### src/rtl/mem_bus_ctrl.sv
// Memory bus controller: sequences the XM23 dual byte-lane RAM for one word/byte access at a time.
// Optional misaligned-word trap is enabled with the ALIGN_CHK_EN macro.
module mem_bus_ctrl #(
  parameter int WAIT_STATES = 0,
  parameter int ADDR_W      = 16
) (
  input  logic              clk_i,
  input  logic              rst_n_i,
  input  logic              req_i,
  input  logic              rw_i,
  input  logic              byte_mode_i,
  input  logic [ADDR_W-1:0] addr_i,
  input  logic [15:0]       wdata_i,
  output logic [15:0]       rdata_o,
  output logic              busy_o,
  output logic              done_o,
  output logic              err_o,
  output logic [ADDR_W-1:0] mem_lb_addr_o,
  output logic [ADDR_W-1:0] mem_ub_addr_o,
  output logic [7:0]        mem_lb_wdata_o,
  output logic [7:0]        mem_ub_wdata_o,
  output logic              mem_lb_we_o,
  output logic              mem_ub_we_o,
  input  logic [7:0]        mem_lb_rdata_i,
  input  logic [7:0]        mem_ub_rdata_i
);

  localparam int         WCYC  = (WAIT_STATES < 1) ? 1 : WAIT_STATES;
  localparam logic [3:0] WLOAD = 4'(WCYC - 1);

  typedef enum logic [1:0] {IDLE, ADDR, WAIT, DONE} state_e;
  typedef struct packed {
    logic rw;
    logic bm;
  } req_t;

  state_e                       state_q, state_d;
  req_t                         req_q, req_d;
  logic [1:0][ADDR_W-1:0]       la_q, la_d;   // [0]=low lane, [1]=high lane
  logic [1:0][7:0]              lw_q, lw_d;
  logic [1:0]                   we_q, we_d;
  logic [3:0]                   cnt_q, cnt_d;
  logic                         busy_q, busy_d;
  logic                         done_q, done_d;
  logic [15:0]                  rdata_q, rdata_d;
`ifdef ALIGN_CHK_EN
  logic                         err_q, err_d;
`endif

  always_comb begin
    state_d = state_q;
    req_d   = req_q;
    la_d    = la_q;
    lw_d    = lw_q;
    we_d    = 2'b00;
    cnt_d   = cnt_q;
    busy_d  = busy_q;
    rdata_d = rdata_q;
`ifdef ALIGN_CHK_EN
    err_d   = 1'b0;
`endif
    unique case (state_q)
      IDLE: if (req_i) begin
        req_d  = '{rw: rw_i, bm: byte_mode_i};
        busy_d = 1'b1;
`ifdef ALIGN_CHK_EN
        if (!byte_mode_i && addr_i[0]) begin
          state_d = DONE;
          err_d   = 1'b1;
        end else
`endif
        begin
          state_d = ADDR;
          // Word accesses force an even low-lane address; bytes use the raw address.
          if (byte_mode_i) begin
            la_d[0] = addr_i;
            la_d[1] = addr_i + ADDR_W'(1);
          end else begin
            la_d[0] = {addr_i[ADDR_W-1:1], 1'b0};
            la_d[1] = {addr_i[ADDR_W-1:1], 1'b1};
          end
          lw_d = wdata_i;
          we_d = rw_i ? {~byte_mode_i, 1'b1} : 2'b00;
        end
      end
      ADDR: begin
        state_d = WAIT;
        cnt_d   = WLOAD;
      end
      WAIT: begin
        if (cnt_q == 4'd0) begin
          state_d = DONE;
          if (!req_q.rw)
            rdata_d = req_q.bm ? {8'h00, mem_lb_rdata_i} : {mem_ub_rdata_i, mem_lb_rdata_i};
        end else begin
          cnt_d = cnt_q - 4'd1;
        end
      end
      DONE: begin
        state_d = IDLE;
        busy_d  = 1'b0;
      end
      default: state_d = IDLE;
    endcase
    done_d = (state_d == DONE);
  end

  always_ff @(posedge clk_i or negedge rst_n_i) begin
    if (!rst_n_i) begin
      state_q <= IDLE;
      req_q   <= '0;
      la_q    <= '0;
      lw_q    <= '0;
      we_q    <= '0;
      cnt_q   <= '0;
      busy_q  <= 1'b0;
      done_q  <= 1'b0;
      rdata_q <= '0;
`ifdef ALIGN_CHK_EN
      err_q   <= 1'b0;
`endif
    end else begin
      state_q <= state_d;
      req_q   <= req_d;
      la_q    <= la_d;
      lw_q    <= lw_d;
      we_q    <= we_d;
      cnt_q   <= cnt_d;
      busy_q  <= busy_d;
      done_q  <= done_d;
      rdata_q <= rdata_d;
`ifdef ALIGN_CHK_EN
      err_q   <= err_d;
`endif
    end
  end

  assign rdata_o        = rdata_q;
  assign busy_o         = busy_q;
  assign done_o         = done_q;
  assign mem_lb_addr_o  = la_q[0];
  assign mem_ub_addr_o  = la_q[1];
  assign mem_lb_wdata_o = lw_q[0];
  assign mem_ub_wdata_o = lw_q[1];
  assign mem_lb_we_o    = we_q[0];
  assign mem_ub_we_o    = we_q[1];
`ifdef ALIGN_CHK_EN
  assign err_o          = err_q;
`else
  assign err_o          = 1'b0;
`endif

endmodule
### config.mk
export PLATFORM = ihp-sg13g2
export DESIGN_NAME = mem_bus_ctrl
export DESIGN_NICKNAME = d
export VERILOG_FILES = /design/src/rtl/mem_bus_ctrl.sv
export SDC_FILE = /design/constraint.sdc
export NUM_CORES = 1
export LEC_CHECK = 0
export ABC_CLOCK_PERIOD_IN_PS = 1650
export BUFFER_PORTS_ARGS = -buffer_cell sg13g2_buf_2
export CAP_MARGIN = 20
export CORE_MARGIN = 20
export CORE_UTILIZATION = 51
export DETAILED_ROUTE_END_ITERATION = 8
export GPL_ROUTABILITY_DRIVEN = 0
export GPL_TIMING_DRIVEN = 1
export PLACE_DENSITY_LB_ADDON = 0.1
export SLEW_MARGIN = 10
export SYNTH_ARGS = -nofsm -noshare
export SYNTH_HDL_FRONTEND = slang
export SYNTH_SLANG_ARGS = --single-unit
export TNS_END_PERCENT = 1
### constraint.sdc
create_clock -name clk_i -period 1.65 [get_ports clk_i]
set_input_delay 0.2475 -clock clk_i [delete_from_list [all_inputs] [get_ports clk_i]]
set_output_delay 0.2475 -clock clk_i [all_outputs]
set_load 0.1 [all_outputs]
; ---- Yosys cells after proc, flatten, opt, wreduce, memory -nomap -nowiden
; Cells that the tools add are included.
; W data, S select, Z words.
[totals]
elab_cells = 42
output_inout_bits = 69
inputBits = 53
regBits = 76
[classes]
eq_ne = 6
bitwise = 2
muxes = 12
n_reduce_logical = 8
addsub = 2
[ops]
columns = operator, n
row1 = $mux W32, 1
row2 = $add A16 B1 Y16 const B, 1
row3 = $mux W16, 1
row4 = $mux W2, 5
row5 = $pmux W2 S4, 1
row6 = $pmux W4 S2, 1
row7 = $eq A2 B2 Y1 const B, 3
row8 = $reduce_and A2 Y1, 3
row9 = $logic_not A4 Y1, 1
row10 = $mux W4, 1
row11 = $ne A2 B2 Y1 const B, 2
row12 = $reduce_bool A2 Y1, 2
row13 = $sub A4 B1 Y4 const B, 1
row14 = $reduce_and A3 Y1, 1
row15 = $eq A2 B1 Y1 const B, 1
row16 = $logic_not A2 Y1, 1
row17 = $not A1 Y1, 2
row18 = $pmux W1 S2, 1
row19 = $mux W1, 1

; ---- Logic depth before layout (Yosys ltp)
; Gate-level depths: netlist of the first run.
[depth]
ltp_word = 4
depth_mapped = 7
mapped_depth_nobuf = 4

; ---- Least setup slack after synthesis of the first run
; OpenSTA, ideal clock, no wires.
[synth_timing]
kind = reg2reg
startpoint = reg state_q[0]
endpoint = reg rdata_q[10] (netlist: rdata_o[10])
period_less_slack_ps = 1188
path_slack_ps = 462
t_arrival_ps = 1062
required_time_ps = 1524
setup_time_ps = 126
stages_incl_launch_ff = 7
path_buffers = 2
cell_sequence = dfrbpq_1 buf_16 nor3_2 nand3_1 nor2_2 buf_8 mux2_1
[synth_between]
elab_chain_len = 2
[synth_rtl]
columns = element, line_no
row1 = start: declaration, 37  ; state_e state_q, state_d;
row2 = start signal: assignment, 123  ; state_q <= state_d;
row3 = $eq A2 B2 Y1, 62  ; unique case (state_q)
row4 = $reduce_and A3 Y1 (no line), --
row5 = end signal: assignment, 131  ; rdata_q <= rdata_d;
row6 = end: declaration, 45  ; logic [15:0] rdata_q, rdata_d;
; Every way passes these cells.
; A chain may end at the register's enable or synchronous reset.

; ---- Worst setup path in the final report of the first run
[layout_timing]
startpoint = reg state_q[0]
endpoint = reg rdata_q[9] (netlist: rdata_o[9])
; Same word-level chain as after synthesis.

==> impl_results.md, run 1 <==
- Post-Layout Cell Count: 413
- Area Overhead vs Synth: 26.6%
- Leading post-synthesis cells by cell area: dfrbpq_1 63%, mux2_1 13%, a21oi_1 2.3%, xnor2_1 2.2%, mux2_2 2.0%
- Clock-pin slew of the registers on the worst-case setup and hold paths: 0.03 ns
- H-tree Lvls: 4
- Total CTS buffers: 17
- CTS tree: done
- Top cell type's share of synthesized area: 0.632
- Placed Cells: 392
- TritonRoute pass-1 iters: 4
- Root buffer cell: buf_4
- Via density: 5.57
- CTS Sinks: 76
- Critical path class: reg -> reg
- Reg2Reg Depth: 5
- Crit path depth: 5
- Final period utilization: 0.791
- Drt initial violations: between 100 and 150
- R2r endpoint: rdata_o[9]
- Origin of the critical flop-to-flop path: state_q[0]
- Critical path's top delay family: simple AND/OR/NAND/NOR gates
- Worst-margin pin slew: 0.349 ns
- Mapped Avg Cell Area: between 20 and 25 um2
- CP max stage cell: nand3_1
- Leak pwr: 0.272 uW
- Pre-CTS setup slack: around 0.34 ns
- Antenna violations before repair: 0
- Mapped Nets: 308
- Crit path time final: roughly 1.3 ns
- Critical path peak fanout: 8
- Die X: about 150 um
- Fill cells: between 400 and 500
- Metal3 routed WL: 5090 um
- Startpoint types: flop
- Via Count: 2301
- Antenna diodes: 0
- Post-route ant nets: 0
- Post-route DRC: 0
- # IOs: 122
- PnR worst setup slack: ~0.34 ns
- Yosys warnings: 1
- Largest net degree at the start of global routing: 17
- Critical path endpoint category: flop
- Power Density: 1280 mW/mm2
- Cells after Synth: between 200 and 300
- Sequential Area: 0.00372 mm2
- Detail Placement HPWL: 9220 um
- Max clock buf depth: 2
- Max Cap Viol: 0
- Synth Cell Area: 0.00589 mm2
- Yosys top cell by area: dfrbpq_1
- Vias in the first global route: 2535
- Minimum hold slack: 0.0735 ns
- Violated checks: max-fanout violations
- Slew Limit Fails: 0
- CP endpoint: rdata_o[9]
- Peak VDD IR: between 10 and 15 mV
- Total setup buffers inserted after CTS: 0
- Routed len/inst: roughly 28 um
- Status: finished with violations
- #FFs+latches synth: between 70 and 80
- Netlist cell types: 31
- Wl on Metal2: about 6500 um
- Cts repair resizes: 0
- Overall global routing resource usage: 0.0743
- Hold Path Class: in -> reg
- Multi-input logic area: 0.00196 mm2
- Final Hold Fails: 0
- Setup violators final: 0
- Well Taps: 0
- Clock skew: 0.00403 ns
- First-pass GRT wire length: 17600 um
- Hold_buf cts: 0
- Slew HR: 0.861
- Total Wirelength: 11600 um
- Metal4 routed WL: 69 um
- Port bufs: 120
- Starting density of the core: 0.540
- Max-fanout violation count: 1
- Share of layout cells above drive strength 1: 0.354
- Fraction of the yosys area taken by sequential cells: 0.632
- Setup TNS: 0 ns
- Total core area: 0.0109 mm2
- Critical path's largest stage delay: about 0.24 ns
- Crit path launch: state_q[0]
- Die Y: about 150 um
- Critical Path RT: around 1.9 ns
- Crit-path cells: nor3_2 > nand3_1 > nor2_2 > buf_1 > mux2_1
- RSZ-0062 raised after global routing: no
- Flop-to-flop setup slack: 0.34 ns
- FMAX: 0.766 GHz
- Arrival time worst endpoint: roughly 1.5 ns
- Die Area: ~0.022 mm2
- Grt ovf: 0
- Clock Latency Late Sink: 0.33 ns
- # rows: 27
- Number of nets in the layout: around 460
- CP Buf/Inv Count: 1
metal layers:
| layer | track usage | vias up | part of all wire |
|---|---|---|---|
| Metal5 | 0 | - | 0 |
| Metal4 | 0 | 0 | 0.0059 |
| Metal3 | 0.114 | 21 | 0.44 |
| Metal2 | 0.193 | 1020 | 0.56 |
| Metal1 | - | 1260 | - |
through the flow:
| stage | utilization | power (uW) | area [um2] |
|---|---|---|---|
| global placement | 0.645 | 8360 | 7050 |
| finish | 0.683 | 9560 | 7460 |
| global route | 0.683 | 9900 | 7460 |
| floorplan | - | 7510 | 5890 |
| detailed placement | 0.645 | 8400 | 7050 |
| CTS | 0.683 | 9640 | 7460 |
worst register-to-register path: stages, from the launching register on:
cell      delay, ns
dfrbpq_1       0.23
nor3_2         0.14
nand3_1        0.24
nor2_2         0.12
buf_1          0.24
mux2_1         0.22
sequential cells by signal, indices dropped and copies added, names as in the netlist:
signal,cells
busy_o,1
cnt_q,4
done_o,1
mem_lb_addr_o,16
mem_lb_wdata_o,8
mem_ub_addr_o,16
mem_ub_wdata_o,8
rdata_o,16
req_q,2
state_q,2
we_q,2
synth_stat cells, drive strengths merged:
library cell,instances
mux2,48
a221oi,1
xnor2,9
nand3b,1
a21oi,15
nor2b,11
o21ai,6
or4,1
nand4,4
nor2,17
tielo,1
nand2,7
xor2,6
nor4,5
dfrbpq,76
nor3,6
a21o,1
or2,1
buf,14
and4,2
nand2b,2
a22oi,3
inv,8
nand3,7
and2,3
worst min-delay path by stage:
stage | from | cells past startpoint | end
after detailed placement | cnt_q[3] | 2 | cnt_q[3]
after floorplan | cnt_q[3] | 2 | cnt_q[3]
after CTS | byte_mode_i | 2 | we_q[1]
after global placement | mem_lb_addr_o[0] | 2 | mem_lb_addr_o[0]
final | byte_mode_i | 2 | we_q[1]
after global routing | byte_mode_i | 2 | we_q[1]
report_power, final:
| part | switching, uW | internal, uW |
|---|---|---|
| clock | 478 | 737 |
| combinational | 3330 | 1050 |
| sequential | 292 | 3660 |
cells in the final DEF (no fill, tap or decap), drive strengths merged, types with 7 or more instances in the layout:
master	netlist	routed
buf	14	168
dfrbpq	76	76
mux2	48	48
nor2	17	17
a21oi	15	15
inv	8	12
nor2b	11	11
xnor2	9	9
nand3	7	7
nand2	7	7
final cells by class:
type | count | area share
inverter | 8 | 0.00583
clock inverter | 4 | 0.00292
multi-input combinational | 156 | 0.263
tie | 1 | 0.000972
sequential | 76 | 0.499
clock buffer | 17 | 0.0525
timing repair buffer | 151 | 0.176
logic make-up (layout without fill, tap and decap cells):
group / after synthesis / count (layout) / synth area share
flops: 76 / 76 / 0.632
simple gates: 67 / 67 / 0.104
mux: 48 / 48 / 0.150
compound gates: 26 / 26 / 0.0425
buf+inv: 22 / 180 / 0.0342
xor+xnor: 15 / 15 / 0.0369
other cells: 1 / 1 / 0.00123
No activity file was read; power rests on OpenSTA's default activity.
==> inputs of run 2 (changes only) <==
Settings changed: ABC_CLOCK_PERIOD_IN_PS 1650 to 1270.
Clock period 1.65 ns to 1.27 ns, I/O delays scaled along.
==> impl_results.md, run 2 (synthesized netlist as in run 1, its figures left out) <==
- Via Count: 2337 (+1.6%)
- Crit path time final: 1.16 ns (-0.146 ns)
- Share of layout cells above drive strength 1: 0.376 (+0.0221)
- H-tree Lvls: 4 (unchanged)
- Total Wirelength: 11400 um (-2.1%)
- Die Y: 148 um (unchanged)
- Port bufs: 120 (unchanged)
- FMAX: 0.862 GHz (+13%)
- Multi-input logic area: 0.00196 mm2 (unchanged)
- # IOs: 122 (unchanged)
- Antenna diodes: 0 (unchanged)
- Violated checks: max-fanout violations
- Routed len/inst: 27.2 um (-3.2%)
- Antenna violations before repair: 0 (unchanged)
- Root buffer cell: buf_4
- Critical path peak fanout: 7 (-1)
- Clock-pin slew of the registers on the worst-case setup and hold paths: 0.03 ns (about the same)
- Critical path class: reg -> reg
- Clock skew: 0.00235 ns (-0.00168 ns)
- Vias in the first global route: 2614 (+3.1%)
- Setup TNS: 0 ns (unchanged)
- Hold Path Class: in -> reg
- Grt ovf: 0 (unchanged)
- Logic pwr share: 0.462 (+0.003)
- Clock share of power: 0.126 (about the same)
- Sw Share: 0.427 (-0.00218)
- Area Overhead vs Synth: 28.2%
- Well Taps: 0 (unchanged)
- Arrival time worst endpoint: 1.37 ns (-0.15 ns)
- Via density: 5.59 (+0.35%)
- Largest net degree at the start of global routing: 17 (unchanged)
- Psw: 5310 uW (+30%)
- CTS Sinks: 76 (unchanged)
- Most frequent cells in the layout: 129 x buf_2, 76 x dfrbpq_1, 42 x mux2_1, 24 x buf_1, 18 x buf_8
- Clock Latency Late Sink: 0.33 ns (about the same)
- Post-route ant nets: 0 (unchanged)
- Detail Placement HPWL: 9170 um (-0.53%)
- Sequential Area: 0.00372 mm2 (unchanged)
- P_int: 7130 uW (+31%)
- Most common cell after layout, fill and taps aside: buf_2
- Minimum hold slack: 0.0393 ns (-0.0343 ns)
- Slew Limit Fails: 0 (unchanged)
- Critical Path RT: 1.48 ns (-0.38 ns)
- Max Cap Viol: 0 (unchanged)
- Sequential share of power: 0.412 (-0.002)
- Setup violators final: 0 (unchanged)
- Cts repair resizes: 0 (unchanged)
- Max clock buf depth: 2 (unchanged)
- Final period utilization: 0.913 (+0.122)
- # rows: 27 (unchanged)
- Total CTS buffers: 17 (unchanged)
- TritonRoute pass-1 iters: 4 (unchanged)
- First-pass GRT wire length: 17300 um (-1.4%)
- Slew HR: 0.908 (+0.0470)
- Post-route DRC: 0 (unchanged)
- Fill cells: 527 (+7.3%)
- Max-fanout violation count: 1 (unchanged)
- Status: finished with violations
- RSZ-0062 raised after global routing: no
- Drt initial violations: 119 (-14%)
- Number of nets in the layout: 469 (+1.1%)
- Total core area: 0.0109 mm2 (unchanged)
- Overall global routing resource usage: 0.0727 (-0.00162)
- Critical path endpoint category: flop
- Leak pwr: 0.262 uW (-3.8%)
- Die X: 148 um (unchanged)
- Startpoint types: flop
- Final Hold Fails: 0 (unchanged)
- Worst-margin pin slew: 0.231 ns (-0.118 ns)
- Power Density: 1650 mW/mm2 (+29%)
- Peak VDD IR: 18.4 mV (+78%)
- Starting density of the core: 0.540 (unchanged)
- Die Area: 0.0218 mm2 (unchanged)
- CTS tree: done
[run 2: cell types whose count changed in the layout (fill, tap and decap cells not counted)]
cell and change:
buf_2 +9, buf_1 -7, buf_8 +2, dlygate4sd3_1 +1
[run 2: timing repair]
action / CTS / global route
setup buffers: 0 / 0
hold buffers: 0 / 1
hold endpoints to repair: 0 / 1
[run 2: final timing paths]
check | start | endpoint | slack (ns) | cells past startpoint
max | state_q[1] | rdata_o[1] | 0.11 | 5
max reg2reg | state_q[1] | rdata_o[1] | 0.11 | 5
min reg2reg | cnt_q[3] | cnt_q[3] | 0.29 | 2
max in group asynchronous | rst_n_i | mem_lb_addr_o[14] | 0.79 | 3
min in group asynchronous | rst_n_i | mem_lb_addr_o[3] | 0.10 | 1
min | rw_i | we_q[0] | 0.04 | 2
[run 2: power groups by stage]
stage / Clock, uW / Combinational (uW) / Sequential [uW]
after floorplan: 0 / 1200 / 8560
after global placement: 0 / 5770 / 5140
after detailed placement: 0 / 5790 / 5170
after CTS: 1600 / 5810 / 5140
after global routing: 1690 / 5970 / 5220
final: 1570 / 5750 / 5130
[run 2: metal layers]
metal	up-vias	GRT usage	wire [um]
Metal4	0	0	76
Metal3	14	0.119	5210
Metal2	1055	0.178	6110
Metal1	1268	-	-
Metal5	-	0	0
[run 2: area by class of cell]
type,instances,share of cell area
Tie cell,1,0.000960
Timing Repair Buffer,156,0.186
Sequential cell,76,0.493
Inverter,8,0.00576
Multi-Input combinational cell,156,0.260
Clock buffer,17,0.0518
Clock inverter,4,0.00288
[run 2: critical path: stages, from the launching register on]
cell and delay, ns:
dfrbpq_1 0.23, nor2b_1 0.15, nand3_1 0.14, nor2_2 0.10, buf_1 0.21, mux2_2 0.22
[run 2: stage by stage]
step	instances	worst slack [ns]	instance area [um2]	util	power [uW]
finish	418	0.110	7560	0.692	12400
global placement	396	0.120	7130	0.653	10900
global route	418	0.0229	7560	0.692	12900
floorplan	255	0.0817	5890	-	9760
detailed placement	396	0.110	7130	0.653	11000
CTS	417	0.110	7540	0.690	12500
